**src/rtl/rf_write_arbiter.sv**
```systemverilog
// Write-port arbiter for the 16x16 register file: clears R0..R15 after reset, then
// shares the port between writeback (priority) and a small buffered cache-fill path.
module rf_write_arbiter #(
   parameter int FIFO_DEPTH   = 2,
   parameter int STARVE_LIMIT = 4
) (
   input  logic        clk,
   input  logic        rst,
   input  logic        wb_valid,
   input  logic [3:0]  wb_reg,
   input  logic [15:0] wb_data,
   output logic        wb_stall,
   input  logic        fill_valid,
   input  logic [3:0]  fill_reg,
   input  logic [15:0] fill_data,
   output logic        fill_ready,
   output logic        rf_write_en,
   output logic [3:0]  rf_dst_reg,
   output logic [15:0] rf_dst_data,
   output logic        init_busy,
   output logic [15:0] pend_mask
);

   localparam int PTRW = $clog2(FIFO_DEPTH);
   localparam int CW   = PTRW + 1;
   localparam int SW   = $clog2(STARVE_LIMIT + 1);

   typedef enum logic {INIT, RUN} stateType;

   stateType              state;
   logic [3:0]            initCnt;
   logic [3:0]            regQ  [FIFO_DEPTH];
   logic [15:0]           dataQ [FIFO_DEPTH];
   logic [FIFO_DEPTH-1:0] liveQ;
   logic [FIFO_DEPTH-1:0] killQ;
   logic [PTRW-1:0]       rdPtr;
   logic [PTRW-1:0]       wrPtr;
   logic [CW-1:0]         fifoCount;
   logic [SW-1:0]         starveCnt;

   logic                  isRun;
   logic                  fifoEmpty;
   logic                  fifoFull;
   logic                  pushEn;
   logic                  wbWin;
   logic                  popEn;
   logic                  headWrites;
   logic [3:0]            regN  [FIFO_DEPTH];
   logic [15:0]           dataN [FIFO_DEPTH];
   logic [FIFO_DEPTH-1:0] liveN;
   logic [FIFO_DEPTH-1:0] killN;
   logic [15:0]           pendN;
   logic [SW-1:0]         starveN;

   assign isRun      = (state == RUN);
   assign fifoEmpty  = (fifoCount == '0);
   assign fifoFull   = (fifoCount == CW'(FIFO_DEPTH));
   assign fill_ready = isRun && !fifoFull;
   assign pushEn     = fill_valid && fill_ready;
   assign wbWin      = isRun && wb_valid && !wb_stall;
   assign popEn      = isRun && !wbWin && !fifoEmpty;
   assign headWrites = !killQ[rdPtr] && (regQ[rdPtr] != 4'd0);

   // Next FIFO contents after this edge's pop, push and kill; the pending mask is
   // derived from that post-update view so it can be registered directly.
   always_comb begin
      regN  = regQ;
      dataN = dataQ;
      liveN = liveQ;
      killN = killQ;
      pendN = '0;
      if (popEn) begin
         liveN[rdPtr] = 1'b0;
      end
      if (pushEn) begin
         liveN[wrPtr] = 1'b1;
         killN[wrPtr] = 1'b0;
         regN[wrPtr]  = fill_reg;
         dataN[wrPtr] = fill_data;
      end
      if (wbWin) begin
         for (int i = 0; i < FIFO_DEPTH; i++) begin
            if (liveN[i] && (regN[i] == wb_reg)) begin
               killN[i] = 1'b1;
            end
         end
      end
      for (int i = 0; i < FIFO_DEPTH; i++) begin
         if (liveN[i] && !killN[i]) begin
            pendN[regN[i]] = 1'b1;
         end
      end
   end

   // Killed pops are not real wins, so they leave the starvation count alone;
   // the stall cycle itself always clears it.
   always_comb begin
      starveN = starveCnt;
      if (fifoEmpty || wb_stall || (popEn && !killQ[rdPtr])) begin
         starveN = '0;
      end else if (wbWin) begin
         starveN = starveCnt + SW'(1);
      end
   end

   always_ff @(posedge clk or negedge rst) begin
      if (!rst) begin
         state       <= INIT;
         initCnt     <= '0;
         init_busy   <= 1'b1;
         rf_write_en <= 1'b0;
         rf_dst_reg  <= '0;
         rf_dst_data <= '0;
         wb_stall    <= 1'b0;
         pend_mask   <= '0;
         regQ        <= '{default: '0};
         dataQ       <= '{default: '0};
         liveQ       <= '0;
         killQ       <= '0;
         rdPtr       <= '0;
         wrPtr       <= '0;
         fifoCount   <= '0;
         starveCnt   <= '0;
      end else begin
         case (state)
            INIT: begin
               rf_write_en <= 1'b1;
               rf_dst_reg  <= initCnt;
               rf_dst_data <= '0;
               initCnt     <= initCnt + 4'd1;
               if (initCnt == 4'd15) begin
                  state     <= RUN;
                  init_busy <= 1'b0;
               end
            end
            RUN: begin
               if (wbWin) begin
                  rf_write_en <= (wb_reg != 4'd0);
                  rf_dst_reg  <= wb_reg;
                  rf_dst_data <= wb_data;
               end else if (popEn) begin
                  rf_write_en <= headWrites;
                  rf_dst_reg  <= regQ[rdPtr];
                  rf_dst_data <= dataQ[rdPtr];
               end else begin
                  rf_write_en <= 1'b0;
               end
            end
            default: state <= INIT;
         endcase
         regQ      <= regN;
         dataQ     <= dataN;
         liveQ     <= liveN;
         killQ     <= killN;
         pend_mask <= pendN;
         if (popEn) rdPtr <= rdPtr + PTRW'(1);
         if (pushEn) wrPtr <= wrPtr + PTRW'(1);
         fifoCount <= fifoCount + CW'(pushEn) - CW'(popEn);
         starveCnt <= starveN;
         wb_stall  <= isRun && (starveN == SW'(STARVE_LIMIT));
      end
   end

endmodule

```
**config.mk**
```make
export PLATFORM = ihp-sg13g2
export DESIGN_NAME = rf_write_arbiter
export DESIGN_NICKNAME = d
export VERILOG_FILES = /design/src/rtl/rf_write_arbiter.sv
export SDC_FILE = /design/constraint.sdc
export NUM_CORES = 1
export LEC_CHECK = 0
export BUFFER_PORTS_ARGS = -buffer_cell sg13g2_buf_2
export CELL_PAD_IN_SITES_DETAIL_PLACEMENT = 0
export CELL_PAD_IN_SITES_GLOBAL_PLACEMENT = 1
export CORE_ASPECT_RATIO = 1.2
export CORE_UTILIZATION = 30
export DETAILED_ROUTE_END_ITERATION = 10
export PLACE_DENSITY_LB_ADDON = 0.1
export SLEW_MARGIN = 5
export SYNTH_ARGS = -nofsm -noshare
export SYNTH_HDL_FRONTEND = slang
export SYNTH_SLANG_ARGS = --single-unit
```
**constraint.sdc**
```tcl
create_clock -name clk -period 3.36 [get_ports clk]
set_clock_uncertainty 0.2 [all_clocks]
set_input_delay 0.672 -clock clk [delete_from_list [all_inputs] [get_ports clk]]
set_output_delay 0.672 -clock clk [all_outputs]
set_load 0.005 [all_outputs]
```
==> qor.yml, run 1 <==
status: "complete, but fails checks"
violations: "fanout limit"
num_rows: 49
max-cap-violations: 0
cpMostUsedCell: "nor3_1"
cts_resized: 0
drt_iter0_markers: 181
fp.dieW_um: 192
portBuffers: 83
firstDrtPassIters: 4
grt_max_degree: 17
p_int_mw: 3.41
cp-end-kind: "register"
min_path_type: "reg2reg"
power-per-cell-area_mw_per_mm2: 437
relSlewSlack: 0.787
cp.arrival_ps: 2270
worstPathCellList: "buf_2 -> nand2_1 -> nor3_1 -> o21ai_1 -> a221oi_1 -> nor3_1 -> a21o_1"
vias: 3957
critical_path.startpoint_type: "input pin"
clock_path_buffers: 2
p_sw_mw: 1.11
dpl.hpwl_um: 15700
drive_gt1_frac: 0.173
synth.top_cell.area_share: 0.523
clock_power_share: 0.234
mostFrequentLayoutCell: "dfrbpq_1"
synth_top_area_cell: "dfrbpq_1"
combPwrFrac: 0.249
largest_reg_flops: 32
critical_path_required_ps: 3340
max_freq_mhz: 436
whs_ps: 93.4
drcViolationCount: 0
ant_nets: 0
synth_warnings: 1
setup_violations: 0
wire_per_inst_um: 32.6
track_usage: 0.0635
worstPathBufferInverterCount: 1
largest-register: "dataQ"
fill_cells: 1863
postCtsHoldBufs: 0
worst_pin_slew_ps: 535
core_area_mm2: 0.0290
period_minus_slack_ps: 2290
grt_pass1_vias: 4279
clock_sinks: 95
leakage_nw: 1220
root_buffer: "buf_8"
syn_area_mm2: 0.00890
mostFrequentLayoutCells: "95 x dfrbpq_1, 84 x buf_2, 56 x nor2_1"
critPathMaxStageDelay_ps: 500
htreeDepth: 4
crit_fanout: 8
vdd_drop_max_uv: 3770
synthDistinctLibCells: 32
die-area_mm2: 0.0430
period_share: 0.683
cts_tree: "done"
synthCells: 506
gp_congestion: 0.523
power.share.switching: 0.246
ys_ff_latch: 95
antenna_cells: 0
finalSetupTns_ps: 0
reg_top3: "dataQ: 32 flops, pend_mask: 16 flops, rf_dst_data: 16 flops"
initial_utilization: 0.307
antenna_found_initial: 0
die_height_um: 224
syn_nets: 550
viasPerCell: 6.47
synth.area.top_cells: "dfrbpq_1 52%, mux2_1 8.8%, nor2_1 4.6%"
grt_pass1_wl_um: 30400
wl_um: 20000
slowest_stage: "a221oi_1"
io_pins: 84
avgSynthCellArea_um2: 17.6
cts.clk_slew.worst_paths_ps: 30
numCtsBuffers: 17
syn_to_final_growth_pct: 16.4
nWellTaps: 0
timing.final.hold_violations: 0
rsz0062_at_grt: "no"
slew_violations: 0
critPathKind: "in2reg"
drv_fanout: 1
path_delay_family: "compound AO/OA/AOI/OAI gates"
clock_latency_ps: 300
seq_area_frac_synth: 0.523
post-cts-setup-buffers: 0
fin_nets: 657
pwr-share-seq: 0.518
grt_overflow_total: 0
-- worst paths after layout --
path	startpoint	end	slack, ps	cells past startpoint
worst max-delay path	fill_valid	pend_mask[12]	1070	7
worst min-delay path	init_busy	init_busy	90	2
worst max register to register	isRun	pend_mask[12]	1200	8
worst min register to register	init_busy	init_busy	90	2
max in group asynchronous	rst	dataQ[25]	1780	4
min in group asynchronous	rst	pend_mask[10]	400	1
-- cells by family after synthesis --
family | Yosys count | share of synthesized area
compound gates | 114 | 0.134
xor+xnor | 12 | 0.0196
buf+inv | 61 | 0.0561
flops | 95 | 0.523
mux | 44 | 0.0899
simple gates | 180 | 0.177
-- final cells by class --
cell class              instances  area, um2  share of cell area
multi-input cells             350       3740               0.362
clock inverters                 1       5.44            0.000526
clock buffers                  17        749              0.0724
inverters                      17       92.5             0.00893
repair buffers                132       1110               0.107
flip-flops and latches         95       4650               0.449
-- worst reg2reg max path, stage by stage (launching register included) --
cell and delay, ps:
dfrbpq_1 190, buf_1 160, nand3b_1 270, buf_1 190, nor4_1 150, o21ai_1 140, a221oi_1 460, nor3_1 140
a21o_1 130
-- Yosys cell counts --
cell,instances
a21o_1,27
buf_2,14
buf_8,2
nor2_1,56
o21ai_1,16
nand3_1,10
buf_4,4
xnor2_1,9
nor2b_1,4
nand2_1,28
nor4_1,14
inv_1,17
nand3b_1,5
and4_1,2
and2_1,23
nand2b_1,9
and3_1,2
or2_1,3
a221oi_1,3
buf_1,24
nor3_1,13
nand4_1,8
mux2_1,43
mux2_2,1
nand2b_2,1
a21oi_1,43
xor2_1,3
dfrbpq_1,95
nor3_2,1
a21oi_2,1
nor2b_2,1
a22oi_1,24
-- stage by stage --
step,utilization,instance area [um2],setup WS [ps],std cells,power [mW]
6_report,0.357,10400,1070,612,4.52
5_1_grt,0.357,10400,891,612,4.77
4_1_cts,0.357,10400,1090,612,4.57
3_5_place_dp,0.331,9600,757,594,3.50
3_3_place_gp,0.331,9600,831,594,3.50
2_1_floorplan,-,8900,1410,506,3.09
-- power by group through the flow --
stage,clock network [mW],registers (mW),logic (mW)
after global routing,1.13,2.38,1.26
after floorplan,0,2.28,0.811
after CTS,1.08,2.35,1.14
after detailed placement,0,2.35,1.14
after global placement,0,2.36,1.14
final,1.06,2.34,1.12
-- per-layer routing --
metal   vias up  routed length [um]  track usage
Metal5        -                   0            0
Metal4        0                 438      0.00272
Metal3       60                8840        0.103
Metal2     1846               10700        0.153
Metal1     2051                   -            -
No activity file was read; power rests on OpenSTA's default activity.
==> run 2, diff against run 1 <==
==> constraint.sdc (replaced) <==
create_clock -name clk -period 2 [get_ports clk]
set_clock_uncertainty 0.2 [all_clocks]
set_input_delay 0.4 -clock clk [delete_from_list [all_inputs] [get_ports clk]]
set_output_delay 0.4 -clock clk [all_outputs]
set_load 0.005 [all_outputs]
==> run 2 against run 1 <==
Compared with the run above: the run still ends with fanout limit unresolved; global-route usage barely moved; worst hold slack barely moved; die area did not move; critical path depth fell by 1; sequential power up 68%; sequential cell count stayed put; sequential share of layout area down 0.77 points; largest cell class unchanged.
==> qor.yml, run 2 (synthesis results as in run 1) <==
multi_input_area_mm2: 0.00374  # unchanged
root_buffer: "buf_8"  # unchanged
drt_iter0_markers: 157  # was 181
mostFrequentLayoutCells: "95 x dfrbpq_1, 91 x buf_2, 56 x nor2_1"  # was 95 x dfrbpq_1, 84 x buf_2, 56 x nor2_1
clock_sinks: 95  # unchanged
grt_max_degree: 17  # unchanged
postCtsHoldBufs: 0  # unchanged
min_from: "initCnt[0]"  # was init_busy
violations: "fanout limit"  # unchanged
die-area_mm2: 0.0430  # unchanged
fill_cells: 1860  # was 1863
worst_pin_slew_ps: 323  # was 535 ps
wire_per_inst_um: 31.7  # was 32.6 um
grt_overflow_total: 0  # unchanged
pre_cts_ws_ps: 51.7  # was 757 ps
mostFrequentLayoutCell: "dfrbpq_1"  # unchanged
cts_tree: "done"  # unchanged
antenna_cells: 0  # unchanged
critPathKind: "reg2reg"  # was in2reg
leakage_nw: 1210  # was 1220 nW
gp_congestion: 0.515  # was 0.523
critical_path_required_ps: 1980  # was 3340 ps
antenna_found_initial: 0  # unchanged
rsz0062_at_grt: "no"  # unchanged
status: "complete, but fails checks"  # unchanged
period_share: 0.873
largest-register: "dataQ"  # unchanged
min_path_type: "reg2reg"  # unchanged
core_area_mm2: 0.0290  # unchanged
cts_resized: 0  # unchanged
crit_fanout: 8  # unchanged
critical_path.startpoint_type: "register"  # was input pin
timing.final.hold_violations: 0  # unchanged
max-cap-violations: 0  # unchanged
io_pins: 84  # unchanged
drcViolationCount: 0  # unchanged
reg2reg_from: "fifoCount[0]"  # was isRun
place_area_mm2: 0.00978  # was 0.00960 mm2
vias: 3978  # was 3957
cts.clk_slew.worst_paths_ps: 30  # about the same
viasPerCell: 6.31  # was 6.47
clock_path_buffers: 2  # unchanged
fin_nets: 675  # was 657
finalSetupTns_ps: 0  # unchanged
post-route-util: 0.364  # was 0.357
startpoint: "fifoCount[0]"  # was fill_valid
num_rows: 49  # unchanged
dpl.hpwl_um: 15700  # about the same
drv_fanout: 1  # unchanged
htreeDepth: 4  # unchanged
initial_utilization: 0.307  # unchanged
whs_ps: 93.0  # was 93.4 ps
cp-end-kind: "register"  # unchanged
post-cts-setup-buffers: 0  # unchanged
syn_to_final_growth_pct: 18.4  # was 16.4%
ant_nets: 0  # unchanged
period_minus_slack_ps: 1750
power-per-cell-area_mw_per_mm2: 727  # was 437 mW/mm2
grt_pass1_wl_um: 30200  # was 30400 um
fp.dieW_um: 192  # unchanged
vdd_drop_max_uv: 4280  # was 3770 uV
numCtsBuffers: 17  # unchanged
clock_latency_ps: 300  # about the same
ff_latch_area_mm2: 0.00465  # unchanged
wl_um: 19900  # was 20000 um
largest_reg_flops: 32  # unchanged
portBuffers: 83  # unchanged
die_height_um: 224  # unchanged
drive_gt1_frac: 0.186  # was 0.173
postLayoutCellArea_mm2: 0.0105  # was 0.0104 mm2
grt_pass1_vias: 4278  # was 4279
nWellTaps: 0  # unchanged
firstDrtPassIters: 4  # unchanged
relSlewSlack: 0.871  # was 0.787
cp.arrival_ps: 1730  # was 2270 ps
ff2ff_setup_slack_ps: 250  # was 1200 ps
track_usage: 0.0633  # was 0.0635
slew_violations: 0  # unchanged
setup_slack_ps: 255  # was 1070 ps
setup_violations: 0  # unchanged
max_freq_mhz: 573
reg_top3: "dataQ: 32 flops, pend_mask: 16 flops, rf_dst_data: 16 flops"  # unchanged
==> run 2: cell count changes in the layout (fill, tap and decap cells not counted), sizes merged <==
cell,change
buf,+18
==> run 2: critical path: stages (launching register included) <==
cell,delay [ps]
dfrbpq_1,250
or2_1,200
nand4_1,290
and3_1,160
a22oi_1,260
nor4_1,130
a21o_1,130
==> run 2: final timing paths <==
| kind | end | cells after the start |
|---|---|---|
| max | pend_mask[3] | 6 |
| min | initCnt[0] | 1 |
| max reg2reg | pend_mask[3] | 6 |
| min reg2reg | initCnt[0] | 1 |
| max in group asynchronous | rf_dst_data[0] | 3 |
| min in group asynchronous | rf_dst_data[12] | 1 |
==> run 2: layer usage <==
metal | GRT usage | share of wire | wire length (um) | vias up
Metal4 | 0 | 0.011 | 215 | 2
Metal1 | - | - | - | 2083
Metal3 | 0.107 | 0.46 | 9210 | 49
Metal5 | 0 | 0.00010 | 2 | -
Metal2 | 0.150 | 0.53 | 10500 | 1844
==> run 2: per-stage QoR <==
| stage | instances | total power [mW] |
|---|---|---|
| finish | 630 | 7.66 |
| floorplan | 506 | 5.19 |
| global placement | 612 | 5.93 |
| global route | 630 | 8.06 |
| detailed placement | 612 | 5.93 |
| CTS | 630 | 7.74 |
==> run 2: area by class of cell <==
type / count / share of cell area
flip-flops and latches: 95 / 0.442
clock buffers: 17 / 0.0711
multi-input cells: 350 / 0.355
repair buffers: 150 / 0.123
inverters: 17 / 0.00878
clock inverters: 1 / 0.000517
==> run 2: power breakdown <==
part           internal [mW]  switching (mW)  total [mW]
sequential              3.62           0.313        3.93
combinational          0.965           0.981        1.95
clock                   1.20           0.582        1.78
total                   5.78            1.88        7.66
==> run 3, diff against run 2 <==
==> constraint.sdc (replaced) <==
create_clock -name clk -period 2 [get_ports clk]
set_clock_uncertainty 0.2 [all_clocks]
set_input_delay 0.2 -clock clk [delete_from_list [all_inputs] [get_ports clk]]
set_output_delay 0.2 -clock clk [all_outputs]
set_load 0.005 [all_outputs]
==> run 3 against run 2 <==
Compared with the run above: the flow still finishes with violations (fanout limit); global-route usage is the same; worst hold slack lost 66 ps; first-iteration DRC count increased by 11%; sequential cell count stayed put; utilization is 1.8 points higher; final cell count grew 4.9%; worst setup slack worse by 56 ps; power decreased by 0.14%; non-clock buffer count is 31 higher; sequential power barely moved; clock power about the same; die area stayed put; critical path type unchanged; critical endpoint is now dataQ[29].
==> qor.yml, run 3 (synthesis results as in run 1) <==
mostFrequentLayoutCell: "dfrbpq_1"  # unchanged
combPwrFrac: 0.255  # was 0.254
ff2ff_setup_slack_ps: 200  # was 250 ps
critPathKind: "reg2reg"  # unchanged
p_int_mw: 5.78  # about the same
endpoint: "dataQ[29]"  # was pend_mask[3]
violations: "fanout limit"  # unchanged
htreeDepth: 4  # unchanged
num_rows: 49  # unchanged
worstPathCellList: "nor2b_2 -> nor3_2 -> buf_1 -> buf_1 -> buf_1 -> mux2_1"  # was or2_1 -> nand4_1 -> and3_1 -> a22oi_1 -> nor4_1 -> a21o_1
reg_top3: "dataQ: 32 flops, pend_mask: 16 flops, rf_dst_data: 16 flops"  # unchanged
slew_violations: 0  # unchanged
max-cap-violations: 0  # unchanged
grt_pass1_vias: 4432  # was 4278
drcViolationCount: 0  # unchanged
crit_fanout: 8  # unchanged
die-area_mm2: 0.0430  # unchanged
status: "complete, but fails checks"  # unchanged
place_area_mm2: 0.00969  # was 0.00978 mm2
clock_latency_ps: 300  # about the same
grt_max_degree: 17  # unchanged
fill_cells: 1853  # was 1860
cp-end-kind: "register"  # unchanged
period_minus_slack_ps: 1800  # was 1750 ps
grt_pass1_wl_um: 30500  # was 30200 um
portBuffers: 83  # unchanged
drt_iter0_markers: 174  # was 157
drt-metal2-wl_um: 10500  # about the same
cts.clk_slew.worst_paths_ps: 30  # about the same
ant_nets: 0  # unchanged
setup_violations: 0  # unchanged
multi_input_area_mm2: 0.00374  # unchanged
r2r-end: "dataQ[29]"  # was pend_mask[3]
track_usage: 0.0633  # unchanged
vdd_drop_max_uv: 8840  # was 4280 uV
timing.final.hold_violations: 0  # unchanged
antenna_cells: 0  # unchanged
p_sw_mw: 1.86  # was 1.88 mW
power-per-cell-area_mw_per_mm2: 692  # was 727 mW/mm2
largest_reg_flops: 32  # unchanged
worstRegToRegCells: 6  # unchanged
io_pins: 84  # unchanged
critical_path.startpoint_type: "register"  # unchanged
vias: 4117  # was 3978
numCtsBuffers: 17  # unchanged
clock_sinks: 95  # unchanged
cts_tree: "done"  # unchanged
grt_overflow_total: 0  # unchanged
period_share: 0.901  # was 0.873
viasPerCell: 6.23  # was 6.31
reg2reg_from: "fifoCount[1]"  # was fifoCount[0]
ff_latch_area_mm2: 0.00465  # unchanged
relSlewSlack: 0.855  # was 0.871
top_layer: "Metal4"  # was Metal5
rsz0062_at_grt: "no"  # unchanged
critical_path_required_ps: 1980  # about the same
power.share.switching: 0.244  # was 0.245
antenna_found_initial: 0  # unchanged
syn_to_final_growth_pct: 24.3  # was 18.4%
cp.arrival_ps: 1780  # was 1730 ps
cpMostUsedCell: "buf_1"
slowest_stage: "buf_1"  # was nand4_1
critPathMaxStageDelay_ps: 270  # was 290 ps
initial_utilization: 0.307  # unchanged
root_buffer: "buf_8"  # unchanged
finalSetupTns_ps: 0  # unchanged
core_area_mm2: 0.0290  # unchanged
clock_path_buffers: 2  # unchanged
min_path_type: "in2reg"  # was reg2reg
p_total_mw: 7.65  # was 7.66 mW
drv_fanout: 1  # unchanged
largest-register: "dataQ"  # unchanged
wl_metal4_um: 567  # was 215 um
gp_congestion: 0.525  # was 0.515
drive_gt1_frac: 0.165  # was 0.186
mostFrequentLayoutCells: "95 x dfrbpq_1, 86 x buf_2, 57 x buf_1"  # was 95 x dfrbpq_1, 91 x buf_2, 56 x nor2_1
nWellTaps: 0  # unchanged
die_height_um: 224  # unchanged
postLayoutCellArea_mm2: 0.0111  # was 0.0105 mm2
pwr-share-seq: 0.513  # about the same
worst_pin_slew_ps: 363  # was 323 ps
leakage_nw: 1180  # was 1210 nW
startpoint: "fifoCount[1]"  # was fifoCount[0]
fp.dieW_um: 192  # unchanged
dpl.hpwl_um: 15800  # was 15700 um
firstDrtPassIters: 4  # unchanged
metal3_length_um: 8950  # was 9210 um
max_freq_mhz: 555  # was 573 MHz
wl_um: 20000  # was 19900 um
cts_resized: 0  # unchanged
fin_nets: 706  # was 675
clock_power_share: 0.232  # was 0.233
wire_per_inst_um: 30.3  # was 31.7 um
## run 3: worst min-delay path by stage
stage / startpoint / cells past startpoint / endpoint / slack, ps
6_report: wb_reg[3] / 3 / rf_dst_reg[3] / 30
5_1_grt: wb_reg[3] / 3 / rf_dst_reg[3] / 10
4_1_cts: wb_reg[3] / 3 / rf_dst_reg[3] / 8
3_5_place_dp: init_busy / 2 / init_busy / 80
3_3_place_gp: init_busy / 2 / init_busy / 80
2_1_floorplan: initCnt[0] / 1 / initCnt[0] / 70
## run 3: per-layer routing
metal,global-route usage,up-vias
Metal1,-,2148
Metal4,0,0
Metal5,0,-
Metal3,0.103,62
Metal2,0.155,1907
## run 3: power by group through the flow
stage | registers (mW) | logic (mW) | clock network, mW
after global routing | 3.99 | 2.18 | 1.88
after detailed placement | 3.95 | 1.93 | 0
final | 3.93 | 1.95 | 1.77
after floorplan | 3.83 | 1.36 | 0
after global placement | 3.95 | 1.93 | 0
after CTS | 3.93 | 1.98 | 1.81
## run 3: cell type report
class,instances,area share
clock buffers,17,0.0678
clock inverters,1,0.000492
inverters,17,0.00837
multi-input cells,350,0.339
flip-flops and latches,95,0.421
repair buffers,181,0.164
## run 3: worst max-delay path: cells and delay by family, from the launching register on
| kind | cells | cell delay (ps) |
|---|---|---|
| flops | 1 | 230 |
| mux | 1 | 210 |
| simple gates | 2 | 350 |
| buf+inv | 3 | 690 |
## run 3: per-stage QoR
stage / utilization / instances / hold WS (ps) / setup WS (ps)
2_1_floorplan: - / 506 / 68.4 / 527
3_3_place_gp: 0.334 / 605 / 80.1 / 163
3_5_place_dp: 0.334 / 605 / 83.3 / 175
4_1_cts: 0.381 / 660 / 8.42 / 187
5_1_grt: 0.382 / 661 / 12.9 / 19.0
6_report: 0.382 / 661 / 27.3 / 199
## run 3: timing repair
| item | 4_1_cts | 5_1_grt |
|---|---|---|
| hold endpoints to repair | 58 | 0 |
| setup endpoints to repair | 0 | 8 |
| setup buffers | 0 | 1 |
| hold buffers | 37 | 0 |
